<file path="src/rtl/riscv_hazard_scoreboard_if.sv">
// Pipeline <-> hazard unit bundle: register indices and write enables per stage, memory handshake,
// and the hazard unit's forwarding, stall, flush and status outputs.
interface riscv_hazard_scoreboard_if #(
   parameter int REG_ADDR_W = 5,
   parameter int CNT_W      = 16
);
   logic [REG_ADDR_W-1:0] Rs1D, Rs2D, Rs1E, Rs2E;
   logic [REG_ADDR_W-1:0] RdE, RdM, RdW;
   logic                  RegWriteE, RegWriteM, RegWriteW;
   logic [1:0]            ResultSrcE;
   logic                  PCSrcE;
   logic                  MemReqM, MemAckM;
   logic [1:0]            ForwardAE, ForwardBE;
   logic                  StallF, StallD, StallE, StallM;
   logic                  FlushD, FlushE, FlushW;
   logic                  MemBusy, MemTimeout;
   logic [CNT_W-1:0]      StallCycles;

   modport master (
      output Rs1D, Rs2D, Rs1E, Rs2E, RdE, RdM, RdW,
             RegWriteE, RegWriteM, RegWriteW, ResultSrcE, PCSrcE, MemReqM, MemAckM,
      input  ForwardAE, ForwardBE, StallF, StallD, StallE, StallM,
             FlushD, FlushE, FlushW, MemBusy, MemTimeout, StallCycles
   );

   modport slave (
      input  Rs1D, Rs2D, Rs1E, Rs2E, RdE, RdM, RdW,
             RegWriteE, RegWriteM, RegWriteW, ResultSrcE, PCSrcE, MemReqM, MemAckM,
      output ForwardAE, ForwardBE, StallF, StallD, StallE, StallM,
             FlushD, FlushE, FlushW, MemBusy, MemTimeout, StallCycles
   );
endinterface

</file>
<file path="src/rtl/riscv_hazard_scoreboard.sv">
// 5-stage RISC-V hazard unit: forwarding selects, load-use/RAW stalls, branch flushes, memory-wait FSM.
// Forward/stall/flush are combinational (0 cycles); MemBusy, MemTimeout, StallCycles registered; no handshake backpressure of its own.
module riscv_hazard_scoreboard #(
   parameter int REG_ADDR_W  = 5,
   parameter int MEM_LAT_MAX = 4,
   parameter int FWD_EN      = 1,
   parameter int CNT_W       = 16
) (
   input logic                      clk,
   input logic                      reset,
   riscv_hazard_scoreboard_if.slave hz
);
   localparam int               LAT_W   = $clog2(MEM_LAT_MAX + 1);
   localparam logic [LAT_W-1:0] LAT_MAX = LAT_W'(MEM_LAT_MAX);

   typedef enum logic {MEM_IDLE, MEM_WAIT} memState_t;

   memState_t        state, stateNext;
   logic [LAT_W-1:0] latCnt, latCntNext;
   logic             timeoutSet;
   logic             timeoutFlag;
   logic [CNT_W-1:0] stallCnt;
   logic [1:0]       fwdA, fwdB;
   logic             hitE, hitM, dataStall;
   logic             memWait, br, dStall;
   logic             stallFD;

   function automatic logic hit(input logic we, input logic [REG_ADDR_W-1:0] rd,
                                input logic [REG_ADDR_W-1:0] r);
      return we && (rd != '0) && (rd == r);
   endfunction

   always_comb begin
      fwdA = 2'b00;
      fwdB = 2'b00;
      if (FWD_EN != 0) begin
         if (hit(hz.RegWriteM, hz.RdM, hz.Rs1E))      fwdA = 2'b10;
         else if (hit(hz.RegWriteW, hz.RdW, hz.Rs1E)) fwdA = 2'b01;
         if (hit(hz.RegWriteM, hz.RdM, hz.Rs2E))      fwdB = 2'b10;
         else if (hit(hz.RegWriteW, hz.RdW, hz.Rs2E)) fwdB = 2'b01;
      end
   end

   // With forwarding only a load in E can't be bypassed in time; without it any E/M writer blocks D.
   always_comb begin
      hitE = hit(hz.RegWriteE, hz.RdE, hz.Rs1D) || hit(hz.RegWriteE, hz.RdE, hz.Rs2D);
      hitM = hit(hz.RegWriteM, hz.RdM, hz.Rs1D) || hit(hz.RegWriteM, hz.RdM, hz.Rs2D);
      if (FWD_EN != 0) dataStall = hitE && (hz.ResultSrcE == 2'b01);
      else             dataStall = hitE || hitM;
   end

   always_ff @(posedge clk or negedge reset) begin
      if (!reset) begin
         state  <= MEM_IDLE;
         latCnt <= '0;
      end else begin
         state  <= stateNext;
         latCnt <= latCntNext;
      end
   end

   always_comb begin
      stateNext  = state;
      latCntNext = latCnt;
      timeoutSet = 1'b0;
      case (state)
         MEM_IDLE: begin
            if (hz.MemReqM && !hz.MemAckM) begin
               stateNext  = MEM_WAIT;
               latCntNext = LAT_W'(1);
            end
         end
         MEM_WAIT: begin
            if (hz.MemAckM) begin
               stateNext  = MEM_IDLE;
               latCntNext = '0;
            end else if (latCnt == LAT_MAX) begin
               timeoutSet = 1'b1;
               stateNext  = MEM_IDLE;
               latCntNext = '0;
            end else begin
               latCntNext = latCnt + LAT_W'(1);
            end
         end
         default: begin
            stateNext  = MEM_IDLE;
            latCntNext = '0;
         end
      endcase
   end

   // A branch under a memory wait is held off until the wait ends; a taken branch kills D, so no load-use stall.
   always_comb begin
      memWait = (state == MEM_WAIT) && !hz.MemAckM;
      br      = hz.PCSrcE && !memWait;
      dStall  = dataStall && !memWait && !br;
      stallFD = reset && (memWait || dStall);

      hz.ForwardAE = reset ? fwdA : 2'b00;
      hz.ForwardBE = reset ? fwdB : 2'b00;
      hz.StallF    = stallFD;
      hz.StallD    = stallFD;
      hz.StallE    = reset && memWait;
      hz.StallM    = reset && memWait;
      hz.FlushD    = !reset || br;
      hz.FlushE    = !reset || br || dStall;
      hz.FlushW    = !reset || memWait;
   end

   always_ff @(posedge clk or negedge reset) begin
      if (!reset) begin
         timeoutFlag <= 1'b0;
         stallCnt    <= '0;
      end else begin
         if (timeoutSet)               timeoutFlag <= 1'b1;
         if (stallFD && !(&stallCnt))  stallCnt    <= stallCnt + CNT_W'(1);
      end
   end

   assign hz.MemBusy     = (state == MEM_WAIT);
   assign hz.MemTimeout  = timeoutFlag;
   assign hz.StallCycles = stallCnt;
endmodule
</file>
<file path="src/flat_wrapper.sv">
// flat-port wrapper written by rule: the top's interface ports become plain ports
module riscv_hazard_scoreboard_flat 
#(
   parameter int REG_ADDR_W  = 5,
   parameter int MEM_LAT_MAX = 4,
   parameter int FWD_EN      = 1,
   parameter int CNT_W       = 16
)
  (clk, reset, hz_Rs1D, hz_Rs2D, hz_Rs1E, hz_Rs2E, hz_RdE, hz_RdM, hz_RdW, hz_RegWriteE, hz_RegWriteM, hz_RegWriteW, hz_ResultSrcE, hz_PCSrcE, hz_MemReqM, hz_MemAckM, hz_ForwardAE, hz_ForwardBE, hz_StallF, hz_StallD, hz_StallE, hz_StallM, hz_FlushD, hz_FlushE, hz_FlushW, hz_MemBusy, hz_MemTimeout, hz_StallCycles);
  riscv_hazard_scoreboard_if #(.REG_ADDR_W(REG_ADDR_W), .CNT_W(CNT_W)) hz_i ();
  input logic clk;
  input logic reset;
  input wire logic [$bits(hz_i.Rs1D)-1:0] hz_Rs1D;
  input wire logic [$bits(hz_i.Rs2D)-1:0] hz_Rs2D;
  input wire logic [$bits(hz_i.Rs1E)-1:0] hz_Rs1E;
  input wire logic [$bits(hz_i.Rs2E)-1:0] hz_Rs2E;
  input wire logic [$bits(hz_i.RdE)-1:0] hz_RdE;
  input wire logic [$bits(hz_i.RdM)-1:0] hz_RdM;
  input wire logic [$bits(hz_i.RdW)-1:0] hz_RdW;
  input wire logic [$bits(hz_i.RegWriteE)-1:0] hz_RegWriteE;
  input wire logic [$bits(hz_i.RegWriteM)-1:0] hz_RegWriteM;
  input wire logic [$bits(hz_i.RegWriteW)-1:0] hz_RegWriteW;
  input wire logic [$bits(hz_i.ResultSrcE)-1:0] hz_ResultSrcE;
  input wire logic [$bits(hz_i.PCSrcE)-1:0] hz_PCSrcE;
  input wire logic [$bits(hz_i.MemReqM)-1:0] hz_MemReqM;
  input wire logic [$bits(hz_i.MemAckM)-1:0] hz_MemAckM;
  output wire logic [$bits(hz_i.ForwardAE)-1:0] hz_ForwardAE;
  output wire logic [$bits(hz_i.ForwardBE)-1:0] hz_ForwardBE;
  output wire logic [$bits(hz_i.StallF)-1:0] hz_StallF;
  output wire logic [$bits(hz_i.StallD)-1:0] hz_StallD;
  output wire logic [$bits(hz_i.StallE)-1:0] hz_StallE;
  output wire logic [$bits(hz_i.StallM)-1:0] hz_StallM;
  output wire logic [$bits(hz_i.FlushD)-1:0] hz_FlushD;
  output wire logic [$bits(hz_i.FlushE)-1:0] hz_FlushE;
  output wire logic [$bits(hz_i.FlushW)-1:0] hz_FlushW;
  output wire logic [$bits(hz_i.MemBusy)-1:0] hz_MemBusy;
  output wire logic [$bits(hz_i.MemTimeout)-1:0] hz_MemTimeout;
  output wire logic [$bits(hz_i.StallCycles)-1:0] hz_StallCycles;
  assign hz_i.Rs1D = hz_Rs1D;
  assign hz_i.Rs2D = hz_Rs2D;
  assign hz_i.Rs1E = hz_Rs1E;
  assign hz_i.Rs2E = hz_Rs2E;
  assign hz_i.RdE = hz_RdE;
  assign hz_i.RdM = hz_RdM;
  assign hz_i.RdW = hz_RdW;
  assign hz_i.RegWriteE = hz_RegWriteE;
  assign hz_i.RegWriteM = hz_RegWriteM;
  assign hz_i.RegWriteW = hz_RegWriteW;
  assign hz_i.ResultSrcE = hz_ResultSrcE;
  assign hz_i.PCSrcE = hz_PCSrcE;
  assign hz_i.MemReqM = hz_MemReqM;
  assign hz_i.MemAckM = hz_MemAckM;
  assign hz_ForwardAE = hz_i.ForwardAE;
  assign hz_ForwardBE = hz_i.ForwardBE;
  assign hz_StallF = hz_i.StallF;
  assign hz_StallD = hz_i.StallD;
  assign hz_StallE = hz_i.StallE;
  assign hz_StallM = hz_i.StallM;
  assign hz_FlushD = hz_i.FlushD;
  assign hz_FlushE = hz_i.FlushE;
  assign hz_FlushW = hz_i.FlushW;
  assign hz_MemBusy = hz_i.MemBusy;
  assign hz_MemTimeout = hz_i.MemTimeout;
  assign hz_StallCycles = hz_i.StallCycles;
  riscv_hazard_scoreboard #(.REG_ADDR_W(REG_ADDR_W), .MEM_LAT_MAX(MEM_LAT_MAX), .FWD_EN(FWD_EN), .CNT_W(CNT_W)) u_core (.clk(clk), .reset(reset), .hz(hz_i));
endmodule
</file>
<file path="config.mk">
export PLATFORM = ihp-sg13g2
export DESIGN_NAME = riscv_hazard_scoreboard_flat
export DESIGN_NICKNAME = d
export VERILOG_FILES = /design/src/rtl/riscv_hazard_scoreboard_if.sv /design/src/rtl/riscv_hazard_scoreboard.sv /design/src/flat_wrapper.sv
export SDC_FILE = /design/constraint.sdc
export NUM_CORES = 1
export LEC_CHECK = 0
export BUFFER_PORTS_ARGS = -buffer_cell sg13g2_buf_2
export CORE_MARGIN = 20
export CORE_UTILIZATION = 49
export CTS_CLUSTER_DIAMETER = 120
export DETAILED_ROUTE_END_ITERATION = 10
export GPL_ROUTABILITY_DRIVEN = 0
export PLACE_DENSITY = 0.81
export SYNTH_ARGS = -nofsm -noshare
export SYNTH_HDL_FRONTEND = slang
export SYNTH_SLANG_ARGS = --single-unit
</file>
<file path="constraint.sdc">
create_clock -name clk -period 1.3 [get_ports clk]
set_input_delay 0.195 -clock clk [delete_from_list [all_inputs] [get_ports clk]]
set_output_delay 0.195 -clock clk [all_outputs]
set_load 0.03 [all_outputs]
</file>
<file path="ihp-sg13g2_excerpts/config.mk">
# Excerpt of ihp-sg13g2/config.mk
# The design's config.mk overrides what is set with ?=.
export DONT_USE_CELLS += \
sg13g2_lgcp_1 \
sg13g2_sighold \
sg13g2_slgcp_1 \
sg13g2_dfrbp_2
export CORE_MARGIN ?= 17.5
export PLACE_DENSITY ?= 0.65
export MIN_ROUTING_LAYER    ?= Metal2
export MAX_ROUTING_LAYER    ?= Metal5
</file>
<file path="ihp-sg13g2_excerpts/tech.lef">
# Excerpt of ihp-sg13g2/lef/sg13g2_tech.lef
LAYER Metal1
  TYPE ROUTING ;
  DIRECTION HORIZONTAL ;
  PITCH 0.42 ;
  WIDTH 0.16 ;
END Metal1
LAYER Metal2
  TYPE ROUTING ;
  DIRECTION VERTICAL ;
  PITCH 0.48 ;
  WIDTH 0.20 ;
END Metal2
LAYER Metal3
  TYPE ROUTING ;
  DIRECTION HORIZONTAL ;
  PITCH 0.42 ;
  WIDTH 0.20 ;
END Metal3
LAYER Metal4
  TYPE ROUTING ;
  DIRECTION VERTICAL ;
  PITCH 0.48 ;
  WIDTH 0.20 ;
END Metal4
LAYER Metal5
  TYPE ROUTING ;
  DIRECTION HORIZONTAL ;
  PITCH 0.42 ;
  WIDTH 0.20 ;
END Metal5
# Excerpt of ihp-sg13g2/lef/sg13g2_stdcell.lef
SITE CoreSite
  CLASS CORE ;
  SIZE 0.48 BY 3.78 ;
END CoreSite
</file>
<file path="ihp-sg13g2_excerpts/setRC.tcl">
# Excerpt of ihp-sg13g2/setRC.tcl
# Resistance in kohm and capacitance in pF, per um of wire. Final timing uses extracted values instead.
set_layer_rc -layer Metal2 -resistance 2.53519E-03 -capacitance 1.69121E-04
set_layer_rc -layer Metal3 -resistance 1.54329E-03 -capacitance 1.82832E-04
set_layer_rc -layer Metal4 -resistance 6.31424E-04 -capacitance 1.66454E-04
set_layer_rc -layer Metal5 -resistance 6.84051E-04 -capacitance 8.57431E-05
set_wire_rc -signal -resistance 2.07259E-03 -capacitance 1.73072E-04
set_wire_rc -clock -resistance 2.48603E-03 -capacitance 1.44812E-04
</file>
<file path="ihp-sg13g2_excerpts/cells.lib">
/* Excerpt of the cell library that the flow read, with its values unchanged. Cells: for some kinds
   of gate, the type with the most total area after synthesis of run 1. Some cells of the worst
   setup path after synthesis of run 1 are included. Some of that path's arcs have their delay
   table, with only the index points near the path's slews and loads. Of an arc's conditions, only
   those that set its delay on the path are kept. Further tables are examples, with their first few
   index points only. Everything else is left out. */
/* ihp-sg13g2/lib/sg13g2_stdcell_typ_1p20V_25C.lib */
library (sg13g2_stdcell_typ_1p20V_25C) {
  delay_model : table_lookup;
  capacitive_load_unit (1,pf);
  leakage_power_unit : "1pW";
  time_unit : "1ns";
  voltage_unit : "1V";
  nom_temperature : 25;
  nom_voltage : 1.2;
  operating_conditions (sg13g2_stdcell_typ_1p20V_25C) {
    process : 1;
    temperature : 25;
    voltage : 1.2;
  }
  lu_table_template (TIMING_DELAY_7x7ds1) {
    variable_1 : input_net_transition;
    variable_2 : total_output_net_capacitance;
  }
  power_lut_template (passive_POWER_7x1ds1) {
    variable_1 : input_transition_time;
  }
  cell (sg13g2_and2_1) {
    area : 9.072;
    cell_leakage_power : 137.61;
    pin (X) {
      direction : "output";
      function : "(A*B)";
      timing () {
        related_pin : "B";
        timing_sense : positive_unate;
        timing_type : combinational;
        cell_rise (TIMING_DELAY_7x7ds1) {
          index_1 ("0.0186, 0.0966, 0.174");
          index_2 ("0.0234, 0.039, 0.0648");
          values ( \
            "0.139707, 0.183297, 0.254913", \
            "0.171414, 0.21506, 0.286705", \
            "0.19369, 0.237393, 0.309169" \
          );
        }
      }
    }
    pin (A) {
      direction : "input";
      capacitance : 0.00254256;
      rise_capacitance : 0.00254437;
      fall_capacitance : 0.00254074;
    }
    pin (B) {
      direction : "input";
      capacitance : 0.00253612;
      rise_capacitance : 0.0025895;
      fall_capacitance : 0.00248274;
    }
  }
  cell (sg13g2_and4_1) {
    area : 14.5152;
    pin (X) {
      direction : "output";
      function : "(A*B*C*D)";
      timing () {
        related_pin : "C";
        timing_sense : positive_unate;
        timing_type : combinational;
        cell_rise (TIMING_DELAY_7x7ds1) {
          index_1 ("0.0186, 0.0966, 0.174");
          index_2 ("0.001, 0.0234");
          values ( \
            "0.135677, 0.218892", \
            "0.163985, 0.247489", \
            "0.185561, 0.270213" \
          );
        }
      }
    }
    pin (A) {
      direction : "input";
      capacitance : 0.00236977;
      rise_capacitance : 0.0023564;
      fall_capacitance : 0.00238314;
    }
    pin (B) {
      direction : "input";
      capacitance : 0.00249579;
      rise_capacitance : 0.00253026;
      fall_capacitance : 0.00246131;
    }
    pin (C) {
      direction : "input";
      capacitance : 0.00249119;
      rise_capacitance : 0.00253497;
      fall_capacitance : 0.00244741;
    }
    pin (D) {
      direction : "input";
      capacitance : 0.00249915;
      rise_capacitance : 0.00255237;
      fall_capacitance : 0.00244592;
    }
  }
  cell (sg13g2_buf_4) {
    area : 14.5152;
    pin (X) {
      direction : "output";
      function : "A";
      timing () {
        related_pin : "A";
        timing_sense : positive_unate;
        timing_type : combinational;
        cell_rise (TIMING_DELAY_7x7ds1) {
          index_1 ("0.0186, 0.0966, 0.174");
          index_2 ("0.001, 0.0936, 0.156");
          values ( \
            "0.0708627, 0.146472, 0.190494", \
            "0.112562, 0.189354, 0.233147", \
            "0.142069, 0.221334, 0.264958" \
          );
        }
      }
    }
    pin (A) {
      direction : "input";
      capacitance : 0.00370215;
      rise_capacitance : 0.0038592;
      fall_capacitance : 0.00354511;
    }
  }
  cell (sg13g2_dfrbpq_1) {
    area : 48.9888;
    cell_leakage_power : 510.516;
    pin (Q) {
      direction : "output";
      function : "IQ";
      timing () {
        related_pin : "CLK";
        timing_sense : non_unate;
        timing_type : rising_edge;
        cell_fall (TIMING_DELAY_7x7ds1) {
          index_1 ("0.0186, 0.0966, 0.174");
          index_2 ("0.039, 0.0648");
          values ( \
            "0.243731, 0.300859", \
            "0.281603, 0.338701", \
            "0.306819, 0.363899" \
          );
        }
      }
    }
    pin (CLK) {
      direction : "input";
      capacitance : 0.00276968;
      rise_capacitance : 0.00296935;
      fall_capacitance : 0.00253673;
      internal_power () {
        rise_power (passive_POWER_7x1ds1) {
          index_1 ("0.0186, 0.0966, 0.174");
          values ( \
            "0.0110468, 0.0106605, 0.0106869" \
          );
        }
      }
    }
    pin (D) {
      direction : "input";
      capacitance : 0.00141962;
      rise_capacitance : 0.00140953;
      fall_capacitance : 0.00142972;
    }
    pin (RESET_B) {
      direction : "input";
      capacitance : 0.00508666;
      rise_capacitance : 0.00509659;
      fall_capacitance : 0.00507838;
    }
    ff (IQ,IQN) {
      clear : "RESET_B'";
      clocked_on : "CLK";
      next_state : "D";
    }
  }
  cell (sg13g2_nand2b_2) {
    area : 14.5152;
    pin (Y) {
      direction : "output";
      function : "!(!A_N*B)";
      timing () {
        related_pin : "B";
        timing_sense : negative_unate;
        timing_type : combinational;
        cell_rise (TIMING_DELAY_7x7ds1) {
          index_1 ("0.174, 0.3294");
          index_2 ("0.001, 0.0468, 0.078");
          values ( \
            "0.0476274, 0.162803, 0.213004", \
            "0.0583071, 0.215122, 0.278341" \
          );
        }
      }
    }
    pin (A_N) {
      direction : "input";
      capacitance : 0.00219968;
      rise_capacitance : 0.00223209;
      fall_capacitance : 0.00216728;
    }
    pin (B) {
      direction : "input";
      capacitance : 0.00561566;
      rise_capacitance : 0.00570838;
      fall_capacitance : 0.00552294;
    }
  }
  cell (sg13g2_nand3_1) {
    area : 9.072;
    cell_leakage_power : 87.1848;
    pin (Y) {
      direction : "output";
      function : "!(A*B*C)";
    }
    pin (A) {
      direction : "input";
      capacitance : 0.00287977;
      rise_capacitance : 0.00291574;
      fall_capacitance : 0.0028438;
    }
    pin (B) {
      direction : "input";
      capacitance : 0.00300949;
      rise_capacitance : 0.00311491;
      fall_capacitance : 0.00290407;
    }
    pin (C) {
      direction : "input";
      capacitance : 0.00297917;
      rise_capacitance : 0.00310025;
      fall_capacitance : 0.00285809;
    }
  }
  cell (sg13g2_o21ai_1) {
    area : 9.072;
    pin (Y) {
      direction : "output";
      function : "!((A1+A2)*B1)";
      timing () {
        related_pin : "B1";
        timing_sense : negative_unate;
        timing_type : combinational;
        when : "(!A1 * A2)";
        cell_fall (TIMING_DELAY_7x7ds1) {
          index_1 ("0.0186, 0.0966");
          index_2 ("0.001, 0.0234, 0.039");
          values ( \
            "0.0305325, 0.125421, 0.189685", \
            "0.0513187, 0.164905, 0.230136" \
          );
        }
      }
    }
    pin (A1) {
      direction : "input";
      capacitance : 0.00337155;
      rise_capacitance : 0.00346418;
      fall_capacitance : 0.00327892;
    }
    pin (A2) {
      direction : "input";
      capacitance : 0.0033406;
      rise_capacitance : 0.00352754;
      fall_capacitance : 0.00315366;
    }
    pin (B1) {
      direction : "input";
      capacitance : 0.00320963;
      rise_capacitance : 0.00329962;
      fall_capacitance : 0.00311964;
    }
  }
  cell (sg13g2_xor2_1) {
    area : 14.5152;
    cell_leakage_power : 184.817;
    pin (X) {
      direction : "output";
      function : "(A^B)";
    }
    pin (A) {
      direction : "input";
      capacitance : 0.00574527;
      rise_capacitance : 0.00581365;
      fall_capacitance : 0.00567688;
    }
    pin (B) {
      direction : "input";
      capacitance : 0.00513561;
      rise_capacitance : 0.00521677;
      fall_capacitance : 0.00505445;
    }
  }
}
</file>
# [Cells and area after synthesis of run 1, for the excerpt's cell types]
[synth_cell_usage] cell_type="dfrbpq_1" n=21 total_area_um2=1028.8
[synth_cell_usage] cell_type="xor2_1" n=24 total_area_um2=348.4
[synth_cell_usage] cell_type="nand3_1" n=15 total_area_um2=136.1
[synth_cell_usage] cell_type="and2_1" n=11 total_area_um2=99.8
[synth_cell_usage] cell_type="o21ai_1" n=8 total_area_um2=72.6
[synth_cell_usage] cell_type="and4_1" n=4 total_area_um2=58.1
[synth_cell_usage] cell_type="buf_4" n=2 total_area_um2=29.0
[synth_cell_usage] cell_type="nand2b_2" n=1 total_area_um2=14.5
[synth_cell_usage] cell_type="types not in the excerpt (19)" n=73 total_area_um2=847.3
[synth_cell_usage] cell_type="total" n=159 total_area_um2=2634.5

# [Slew, load and delay along the worst setup path after synthesis of run 1]
# Ideal clock, no wire load.
[synth_path_start] path_kind="reg-to-output" launch_clk_at_ns=0.0000
[synth_arcs] cell_type="dfrbpq_1" arc="CLK->Q" edge_in_out="rise->fall" input_slew_ns=0.0000 output_load_pF=0.0555 cell_delay_ns=0.2712
[synth_arcs] cell_type="nand2b_2" arc="B->Y" edge_in_out="fall->rise" input_slew_ns=0.1742 output_load_pF=0.0124 cell_delay_ns=0.0763
[synth_arcs] cell_type="and4_1" arc="C->X" edge_in_out="rise->rise" input_slew_ns=0.0623 output_load_pF=0.0033 cell_delay_ns=0.1601
[synth_arcs] cell_type="o21ai_1" arc="B1->Y" edge_in_out="rise->fall" input_slew_ns=0.0401 output_load_pF=0.0064 cell_delay_ns=0.0602
[synth_arcs] cell_type="o21ai_1" arc="A1->Y" edge_in_out="fall->rise" input_slew_ns=0.0550 output_load_pF=0.0039 cell_delay_ns=0.1004
[synth_arcs] cell_type="buf_4" arc="A->X" edge_in_out="rise->rise" input_slew_ns=0.0816 output_load_pF=0.0303 cell_delay_ns=0.1288
[synth_arcs] cell_type="buf_8" arc="A->X" edge_in_out="rise->rise" input_slew_ns=0.0490 output_load_pF=0.0291 cell_delay_ns=0.0816
[synth_arcs] cell_type="and2_1" arc="B->X" edge_in_out="rise->rise" input_slew_ns=0.0292 output_load_pF=0.0323 cell_delay_ns=0.1689
[synth_arcs] cell_type="buf_1" arc="A->X" edge_in_out="rise->rise" input_slew_ns=0.1414 output_load_pF=0.0300 cell_delay_ns=0.1802
[synth_path_end] arrival_ns=1.2276 required_time_ns=1.1050 setup_slack_ns=-0.1226

==> impl_results.html, run 1 <==
<table>
<tr><th>Metric</th><th>Value</th></tr>
<tr><th colspan="2">Clock tree</th></tr>
<tr><td>Clock Path Buffers</td><td>2</td></tr>
<tr><td>Number of hold buffers added after CTS</td><td>0</td></tr>
<tr><td>Clock tree from TritonCTS</td><td>done</td></tr>
<tr><td>Number of CTS-inserted buffers</td><td>5</td></tr>
<tr><td>CTS H-tree lvls</td><td>2</td></tr>
<tr><td>Clock slew at reported path FFs</td><td>0.04 ns</td></tr>
<tr><td>Source-to-sink clock delay at the later pin of the worst-skew pair</td><td>0.19 ns</td></tr>
<tr><td>Root buffer selected by CTS</td><td>sg13g2_buf_4</td></tr>
<tr><td>CTS Sinks</td><td>21</td></tr>
<tr><th colspan="2">Placed design</th></tr>
<tr><td>Worst setup slack after placement</td><td>0.01584 ns</td></tr>
<tr><td>Placed Cells</td><td>between 200 and 250</td></tr>
<tr><td>DPL Wire Length</td><td>5.137 mm</td></tr>
<tr><td>Count of port buffers added during placement</td><td>73</td></tr>
<tr><th colspan="2">Routing</th></tr>
<tr><td>DR vias/cell</td><td>5.478</td></tr>
<tr><td>Antenna viol nets, final</td><td>0</td></tr>
<tr><td>First-pass iteration count of the detailed router</td><td>4</td></tr>
<tr><td>DRC errors left</td><td>0</td></tr>
<tr><td>Wire length after detailed routing</td><td>5.942 mm</td></tr>
<tr><td>Average wire length per cell after detail routing</td><td>24.06 microns</td></tr>
<tr><td>Overall via count from detail_route</td><td>about 1400</td></tr>
<tr><td>Iteration-0 DRC Markers</td><td>43</td></tr>
<tr><th colspan="2">GRT</th></tr>
<tr><td>Global-route usage over all layers</td><td>0.06490</td></tr>
<tr><td>Number of antenna violations at the first check in global routing</td><td>0</td></tr>
<tr><td>Global routing usage on Metal2</td><td>0.1723</td></tr>
<tr><td>Maximum number of pins on one net before global-route repair</td><td>9</td></tr>
<tr><td>Most Crowded Layer GR</td><td>Metal2</td></tr>
<tr><td>Via count of the first global-routing pass</td><td>1368</td></tr>
<tr><td>Metal3 track demand over resource in global routing</td><td>0.09702</td></tr>
<tr><td>GRT Residual Overflow</td><td>0</td></tr>
<tr><td>Metal4 global-route usage</td><td>0</td></tr>
<tr><td>Global-route wire length before repair</td><td>8.920 mm</td></tr>
<tr><th colspan="2">Timing</th></tr>
<tr><td>Worst setup margin</td><td>approximately 0.054 ns</td></tr>
<tr><td>Unrepaired setup endpoints after global routing</td><td>true</td></tr>
<tr><td>Pins over their fanout limit</td><td>0</td></tr>
<tr><td>Post-layout minimum cycle time</td><td>about 1.2 ns</td></tr>
<tr><td>Final hold vios</td><td>0</td></tr>
<tr><td>Transition time at the pin with the least slew margin</td><td>0.2028 ns</td></tr>
<tr><td>Max Clock Skew</td><td>0.003549 ns</td></tr>
<tr><td>Highest clock rate</td><td>802.5 MHz</td></tr>
<tr><td>Total count of max-transition violations in the final report</td><td>0</td></tr>
<tr><td>Part of the cycle the worst path needs</td><td>0.9585</td></tr>
<tr><td>Worst-case headroom to the max-slew limit</td><td>0.9191</td></tr>
<tr><td># setup viols final</td><td>0</td></tr>
<tr><th colspan="2">Yosys</th></tr>
<tr><td>Post-synth design cell area</td><td>2635 sq um</td></tr>
<tr><td>Mean area per synthesized cell</td><td>about 17 sq um</td></tr>
<tr><td>Top FF cell, synth</td><td>sg13g2_dfrbpq_1</td></tr>
<tr><td>Largest family of logic cells by synthesized area</td><td>simple AND/OR/NAND/NOR gates</td></tr>
<tr><td>Sequential fraction of the synthesis area</td><td>0.3905</td></tr>
<tr><td>Mux cell area share after synthesis</td><td>0.006887</td></tr>
<tr><td>Total number of yosys warnings</td><td>1</td></tr>
<tr><td>Compound-gate portion of the synthesized area</td><td>0.03993</td></tr>
<tr><td>FF+latch count, synth</td><td>21</td></tr>
<tr><td>Simple-Gate Fraction of Synth Area</td><td>0.2755</td></tr>
<tr><td>Post-synthesis cell count</td><td>between 150 and 200</td></tr>
<tr><td>Post-synthesis net count</td><td>204</td></tr>
<tr><td>Share of the synthesized netlist area taken by xor and xnor gates</td><td>0.2479</td></tr>
<tr><td>Library cells used by synthesis</td><td>27</td></tr>
<tr><th colspan="2">Die</th></tr>
<tr><td>Core Rows</td><td>18</td></tr>
<tr><td>Height of the die</td><td>113.3 microns</td></tr>
<tr><td>Number of top-level pins</td><td>74</td></tr>
<tr><td>Die width</td><td>113.3 microns</td></tr>
<tr><td>Well-Tap Cells</td><td>0</td></tr>
<tr><td>Initial core utilization</td><td>0.5307</td></tr>
<tr><td>Placeable core region</td><td>4964 sq um</td></tr>
<tr><td>Die Footprint</td><td>12840 sq um</td></tr>
<tr><th colspan="2">Setup path</th></tr>
<tr><td>Sort of element at the end of the critical path</td><td>output pin</td></tr>
<tr><td>Arrival time at the worst endpoint</td><td>1.05 ns</td></tr>
<tr><td>Largest stage delay on the critical path</td><td>0.19 ns</td></tr>
<tr><td>Number of cells on the worst reg-to-reg path</td><td>5</td></tr>
<tr><td>Largest fanout of any net on the critical path</td><td>2</td></tr>
<tr><td>Crit path max-delay cell type</td><td>sg13g2_dfrbpq_2</td></tr>
<tr><td>Critical path buffers and inverters</td><td>2</td></tr>
<tr><td>Kind of cell adding the most delay to the critical path</td><td>simple AND/OR/NAND/NOR gates</td></tr>
<tr><td>Data required time of the critical path</td><td>1.11 ns</td></tr>
<tr><td>Setup Crit Path Kind</td><td>reg2out</td></tr>
<tr><td>Crit path launch type</td><td>flop</td></tr>
<tr><td>CP most frequent cell</td><td>sg13g2_o21ai_1</td></tr>
<tr><td>Crit-path cells</td><td>nand2b_2 &gt; and4_1 &gt; o21ai_1 &gt; o21ai_1 &gt; buf_2 &gt; and2_2 &gt; buf_4</td></tr>
<tr><td>Total stage count of the critical path</td><td>7</td></tr>
<tr><th colspan="2">Power</th></tr>
<tr><td>Leak pwr</td><td>approximately 120 nW</td></tr>
<tr><td>Worst VDD drop</td><td>0.002909 V</td></tr>
<tr><td>Total power divided by cell area</td><td>between 500 and 600 nW/um^2</td></tr>
<tr><th colspan="2">Layout</th></tr>
<tr><td>Share of layout cells above drive strength 1</td><td>0.3522</td></tr>
<tr><td>Number of cells in the finished layout apart from fillers</td><td>247</td></tr>
<tr><td>Layout-stage area growth over the synthesis result</td><td>30.23%</td></tr>
<tr><td>Final net count</td><td>between 200 and 300</td></tr>
<tr><td>Antenna Diode Count</td><td>0</td></tr>
<tr><td>Total of fill cells in the finished design</td><td>249</td></tr>
<tr><th colspan="2">Worst hold path</th></tr>
<tr><td>Class of the tightest hold or removal check</td><td>in2reg</td></tr>
<tr><td>Count of cells along the worst hold path</td><td>2</td></tr>
<tr><th colspan="2">Outcome</th></tr>
<tr><td>Status</td><td>finished clean</td></tr>
<tr><th colspan="2">Job</th></tr>
<tr><td>MaxCap Viol Count</td><td>0</td></tr>
</table>
-- cells in the mapped netlist (2+ instances only) --
| master | n | area share |
|---|---|---|
| sg13g2_and2_1 | 11 | 0.038 |
| sg13g2_and3_1 | 2 | 0.0096 |
| sg13g2_and4_1 | 4 | 0.022 |
| sg13g2_buf_1 | 3 | 0.0083 |
| sg13g2_buf_4 | 2 | 0.011 |
| sg13g2_buf_8 | 2 | 0.018 |
| sg13g2_dfrbpq_1 | 21 | 0.39 |
| sg13g2_nand2_1 | 5 | 0.014 |
| sg13g2_nand2b_1 | 6 | 0.021 |
| sg13g2_nand3_1 | 15 | 0.052 |
| sg13g2_nand3b_1 | 2 | 0.0096 |
| sg13g2_nand4_1 | 6 | 0.025 |
| sg13g2_nor2_1 | 6 | 0.017 |
| sg13g2_nor2b_1 | 3 | 0.010 |
| sg13g2_nor3_1 | 2 | 0.0069 |
| sg13g2_nor4_1 | 5 | 0.021 |
| sg13g2_o21ai_1 | 8 | 0.028 |
| sg13g2_or4_1 | 4 | 0.022 |
| sg13g2_xnor2_1 | 21 | 0.12 |
| sg13g2_xor2_1 | 24 | 0.13 |
-- cells in the final DEF, fill, tap and decap left out, types with 2 or more instances in the layout --
master / netlist / final
sg13g2_nor2_1: 6 / 6
sg13g2_xor2_1: 24 / 24
sg13g2_and3_1: 2 / 2
sg13g2_buf_1: 3 / 10
sg13g2_nand4_1: 6 / 6
sg13g2_nor4_1: 5 / 5
sg13g2_buf_4: 2 / 7
sg13g2_dfrbpq_1: 21 / 20
sg13g2_and2_2: 0 / 2
sg13g2_o21ai_1: 8 / 8
sg13g2_nand3b_1: 2 / 2
sg13g2_nand2b_1: 6 / 6
sg13g2_nand3_1: 15 / 15
sg13g2_and4_1: 4 / 4
sg13g2_nor2b_1: 3 / 2
sg13g2_or4_1: 4 / 4
sg13g2_buf_2: 0 / 74
sg13g2_nand2_1: 5 / 5
sg13g2_xnor2_1: 21 / 21
sg13g2_and2_1: 11 / 9
sg13g2_nor3_1: 2 / 2
sg13g2_inv_1: 1 / 4
-- final timing paths --
path	startpoint	endpoint	slack, ns
worst max-delay path	u_core.hz.MemBusy	hz_StallD	0.05
worst min-delay path	hz_MemAckM	u_core.hz.MemBusy	0.16
worst max register to register	u_core.hz.StallCycles[3]	u_core.hz.StallCycles[11]	0.07
worst min register to register	u_core.hz.MemTimeout	u_core.hz.MemTimeout	0.29
max in group asynchronous	reset	u_core.hz.StallCycles[7]	0.63
min in group asynchronous	reset	u_core.hz.StallCycles[8]	0.22
-- registers in the layout (all words and copies together) (netlist names) --
name / flops
u_core.hz.MemTimeout: 1
u_core.hz.StallCycles: 16
u_core.hz.MemBusy: 1
u_core.latCnt: 3
-- what timing repair did --
action,in CTS,in global routing
setup buffers,1,0
endpoints found under the hold margin,0,0
pin swaps,0,2
gates resized for setup,0,6
setup endpoints to repair,2,13
gates cloned,0,0
-- metal layers --
| metal | up-vias | wire (microns) |
|---|---|---|
| Metal4 | 0 | 43 |
| Metal5 | - | 0 |
| Metal1 | 741 | - |
| Metal3 | 14 | 2539 |
| Metal2 | 598 | 3360 |
-- through the flow --
step / power, mW / hold WS [ns] / setup TNS, ns / utilization / cell area [sq um]
4_1_cts: 1.738 / 0.1459 / 0 / 0.6871 / 3411
3_5_place_dp: 1.451 / 0.2785 / 0 / 0.6678 / 3315
2_1_floorplan: 1.261 / 0.2508 / 0 / - / 2640
6_report: 1.734 / 0.1573 / 0 / 0.6912 / 3431
3_3_place_gp: 1.442 / 0.2788 / 0 / 0.6678 / 3315
5_1_grt: 1.803 / 0.1577 / -0.03439 / 0.6912 / 3431
-- area by class of cell --
type | count | area, sq um | area share
Clock inverter | 3 | 16.33 | 0.004759
Clock buffer | 5 | 72.58 | 0.02115
Multi-Input combinational cell | 130 | 1510 | 0.4400
Timing Repair Buffer | 87 | 796.5 | 0.2322
Sequential cell | 21 | 1031 | 0.3004
Inverter | 1 | 5.443 | 0.001586
-- power by group --
part	total [mW]	switching (mW)	internal, mW
Sequential	1.02	0.0324	0.988
Clock	0.292	0.144	0.149
Combinational	0.421	0.232	0.189
Total	1.73	0.409	1.33
-- logic make-up after synthesis --
family | count (synthesis)
xor+xnor | 45
flops | 21
buf+inv | 8
compound gates | 11
simple gates | 73
mux | 1
No activity file was read; power rests on OpenSTA's default activity.
==> run 2, diff against run 1 <==
--- a/config.mk
+++ b/config.mk
@@ -11,7 +11,7 @@
 export CTS_CLUSTER_DIAMETER = 120
 export DETAILED_ROUTE_END_ITERATION = 10
 export GPL_ROUTABILITY_DRIVEN = 0
-export PLACE_DENSITY = 0.81
+export PLACE_DENSITY = 0.83
 export SYNTH_ARGS = -nofsm -noshare
 export SYNTH_HDL_FRONTEND = slang
 export SYNTH_SLANG_ARGS = --single-unit
==> run 2 against run 1 <==
  * Sequential power about the same
  * Clock power about the same
  * Setup slack worse by 0.031 ns
  * Die area unchanged
  * Final cell count down 0.40%
  * Highest routed layer unchanged
  * First-iteration DRC count up 19%
  * Power down 0.35%
  * Critical path type is now in2out
  * Critical path depth down 1
  * Count of clock-buffer cells in the layout unchanged
  * Sequential share of layout area down 0.23 points
  * Routed wire length up 1.5%
==> impl_results.html, run 2 (synthesis gave the netlist of run 1 again) <==
<table>
<tr><th>Metric</th><th>Value</th></tr>
<tr><th colspan="2">Timing</th></tr>
<tr><td>Worst setup margin</td><td>roughly 0.023 ns</td></tr>
<tr><td>Transition time at the pin with the least slew margin</td><td>0.2097 ns</td></tr>
<tr><td>Worst-case headroom to the max-slew limit</td><td>0.9164</td></tr>
<tr><td>Final hold vios</td><td>0</td></tr>
<tr><td>Unrepaired setup endpoints after global routing</td><td>true</td></tr>
<tr><td>Max Clock Skew</td><td>0.004352 ns</td></tr>
<tr><td>Post-layout minimum cycle time</td><td>between 1 and 1.5 ns</td></tr>
<tr><td>Part of the cycle the worst path needs</td><td>0.9821</td></tr>
<tr><td>Total count of max-transition violations in the final report</td><td>0</td></tr>
<tr><td>Highest clock rate</td><td>783.2 MHz</td></tr>
<tr><td>Min Hold Slack</td><td>around 0.21 ns</td></tr>
<tr><td>Pins over their fanout limit</td><td>0</td></tr>
<tr><td># setup viols final</td><td>0</td></tr>
<tr><th colspan="2">Clock tree</th></tr>
<tr><td>Number of CTS-inserted buffers</td><td>5</td></tr>
<tr><td>CTS H-tree lvls</td><td>2</td></tr>
<tr><td>Root buffer selected by CTS</td><td>sg13g2_buf_4</td></tr>
<tr><td>Clock Path Buffers</td><td>2</td></tr>
<tr><td>CTS Sinks</td><td>21</td></tr>
<tr><td>Source-to-sink clock delay at the later pin of the worst-skew pair</td><td>0.19 ns</td></tr>
<tr><td>Clock slew at reported path FFs</td><td>0.04 ns</td></tr>
<tr><td>Clock tree from TritonCTS</td><td>done</td></tr>
<tr><th colspan="2">Layout</th></tr>
<tr><td>Antenna Diode Count</td><td>0</td></tr>
<tr><td>Number of flip-flops in the largest register</td><td>16</td></tr>
<tr><td>Share of layout cells above drive strength 1</td><td>0.3699</td></tr>
<tr><td>Final net count</td><td>290</td></tr>
<tr><td>Layout-stage area growth over the synthesis result</td><td>31.47%</td></tr>
<tr><td>Commonest cells after routing, fill and taps aside</td><td>sg13g2_buf_2, sg13g2_xor2_1, sg13g2_xnor2_1, sg13g2_dfrbpq_1, sg13g2_nand3_1</td></tr>
<tr><td>Leading cell type in the layout, fill and taps excluded</td><td>sg13g2_buf_2</td></tr>
<tr><th colspan="2">Die</th></tr>
<tr><td>Well-Tap Cells</td><td>0</td></tr>
<tr><td>Placeable core region</td><td>4964 sq um</td></tr>
<tr><td>Initial core utilization</td><td>0.5307</td></tr>
<tr><td>Core Rows</td><td>18</td></tr>
<tr><td>Die width</td><td>approximately 110 microns</td></tr>
<tr><td>Die Footprint</td><td>12840 sq um</td></tr>
<tr><td>Height of the die</td><td>between 100 and 150 microns</td></tr>
<tr><td>Number of top-level pins</td><td>74</td></tr>
<tr><th colspan="2">Power</th></tr>
<tr><td>Worst VDD drop</td><td>roughly 0.0023 V</td></tr>
<tr><td>Final Power</td><td>1.728 mW</td></tr>
<tr><td>Leak pwr</td><td>around 110 nW</td></tr>
<tr><td>Total power divided by cell area</td><td>between 400 and 500 nW/um^2</td></tr>
<tr><th colspan="2">Routing</th></tr>
<tr><td>Average wire length per cell after detail routing</td><td>24.52 microns</td></tr>
<tr><td>Antenna viol nets, final</td><td>0</td></tr>
<tr><td>DRC errors left</td><td>0</td></tr>
<tr><td>Iteration-0 DRC Markers</td><td>51</td></tr>
<tr><td>Wire length after detailed routing</td><td>just over 6 mm</td></tr>
<tr><td>Overall via count from detail_route</td><td>1319</td></tr>
<tr><td>DR vias/cell</td><td>5.362</td></tr>
<tr><td>First-pass iteration count of the detailed router</td><td>4</td></tr>
<tr><th colspan="2">Setup path</th></tr>
<tr><td>Sort of element at the end of the critical path</td><td>output pin</td></tr>
<tr><td>Data required time of the critical path</td><td>around 1.1 ns</td></tr>
<tr><td>Crit path launch type</td><td>input port</td></tr>
<tr><td>Start of the worst register-to-register path</td><td>u_core.hz.MemBusy</td></tr>
<tr><td>FF-to-FF End</td><td>u_core.hz.StallCycles[6]</td></tr>
<tr><td>Slack of the worst reg-to-reg path</td><td>0.07 ns</td></tr>
<tr><td>Arrival time at the worst endpoint</td><td>1.08 ns</td></tr>
<tr><td>Largest fanout of any net on the critical path</td><td>3</td></tr>
<tr><td>Setup Crit Path Kind</td><td>in2out</td></tr>
<tr><td>Number of cells on the worst reg-to-reg path</td><td>9</td></tr>
<tr><th colspan="2">Outcome</th></tr>
<tr><td>Status</td><td>finished clean</td></tr>
<tr><th colspan="2">Worst hold path</th></tr>
<tr><td>Class of the tightest hold or removal check</td><td>in2reg</td></tr>
<tr><td>Count of cells along the worst hold path</td><td>3</td></tr>
<tr><td>Endpoint with the worst hold slack</td><td>u_core.hz.MemBusy</td></tr>
<tr><td>Critical hold path startpoint</td><td>hz_MemReqM</td></tr>
<tr><th colspan="2">Job</th></tr>
<tr><td>MaxCap Viol Count</td><td>0</td></tr>
<tr><th colspan="2">GRT</th></tr>
<tr><td>GRT Residual Overflow</td><td>0</td></tr>
<tr><td>Global-route usage over all layers</td><td>0.06540</td></tr>
<tr><td>Global-route wire length before repair</td><td>8.978 mm</td></tr>
<tr><td>Via count of the first global-routing pass</td><td>1361</td></tr>
<tr><td>Maximum number of pins on one net before global-route repair</td><td>9</td></tr>
<tr><td>Number of antenna violations at the first check in global routing</td><td>0</td></tr>
<tr><th colspan="2">Placed design</th></tr>
<tr><td>Worst setup slack after placement</td><td>-0.02442 ns</td></tr>
<tr><td>Count of port buffers added during placement</td><td>73</td></tr>
<tr><td>DPL Wire Length</td><td>between 5 and 6 mm</td></tr>
</table>
## run 2: per-layer routing
| layer | routed length (microns) | GRT usage |
|---|---|---|
| Metal5 | 0 | 0 |
| Metal2 | 3389 | 0.1739 |
| Metal3 | 2554 | 0.09760 |
| Metal4 | 88 | 0 |
## run 2: area by class of cell
cell class / count / area [sq um]
repair buffers: 86 / 805.6
clock inverters: 3 / 16.33
flip-flops and latches: 21 / 1032
multi-input cells: 130 / 1531
clock buffers: 5 / 72.58
inverters: 1 / 5.443
fillers: 254 / 1501
## run 2: worst max path at each step
stage / startpoint / to / depth (start not counted)
CTS: u_core.hz.StallCycles[1] / u_core.hz.StallCycles[6] / 6
global route: hz_RdM[2] / hz_ForwardAE[0] / 6
finish: hz_RdM[2] / hz_ForwardAE[0] / 6
floorplan: u_core.hz.MemBusy / hz_StallF / 8
global placement: hz_RdE[1] / u_core.hz.StallCycles[14] / 9
detailed placement: hz_RdE[0] / u_core.hz.StallCycles[6] / 9
## run 2: stage by stage
stage,area [sq um],utilization,TNS [ns],cells
after floorplan,2640,-,0,159
after global placement,3324,0.6696,0,237
after detailed placement,3324,0.6696,-0.02442,237
after CTS,3422,0.6893,0,246
after global routing,3464,0.6977,-0.02622,246
final,3464,0.6977,0,246
## run 2: report_power, final
group	total, mW	internal, mW	switching [mW]
Combinational	0.397	0.184	0.214
Sequential	1.04	0.992	0.0488
Clock	0.290	0.148	0.142
## run 2: critical path, cell delays in order
cell and delay, ns:
sg13g2_buf_2 0.08, sg13g2_or4_1 0.21, sg13g2_o21ai_1 0.16, sg13g2_nor4_1 0.11, sg13g2_nor4_1 0.17, sg13g2_buf_2 0.16
## run 2: what timing repair did
action	in CTS	in global routing
hold buffers	0	0
setup endpoints to repair	2	9
setup buffers	1	0
pin swaps	0	2
gates resized for setup	0	8
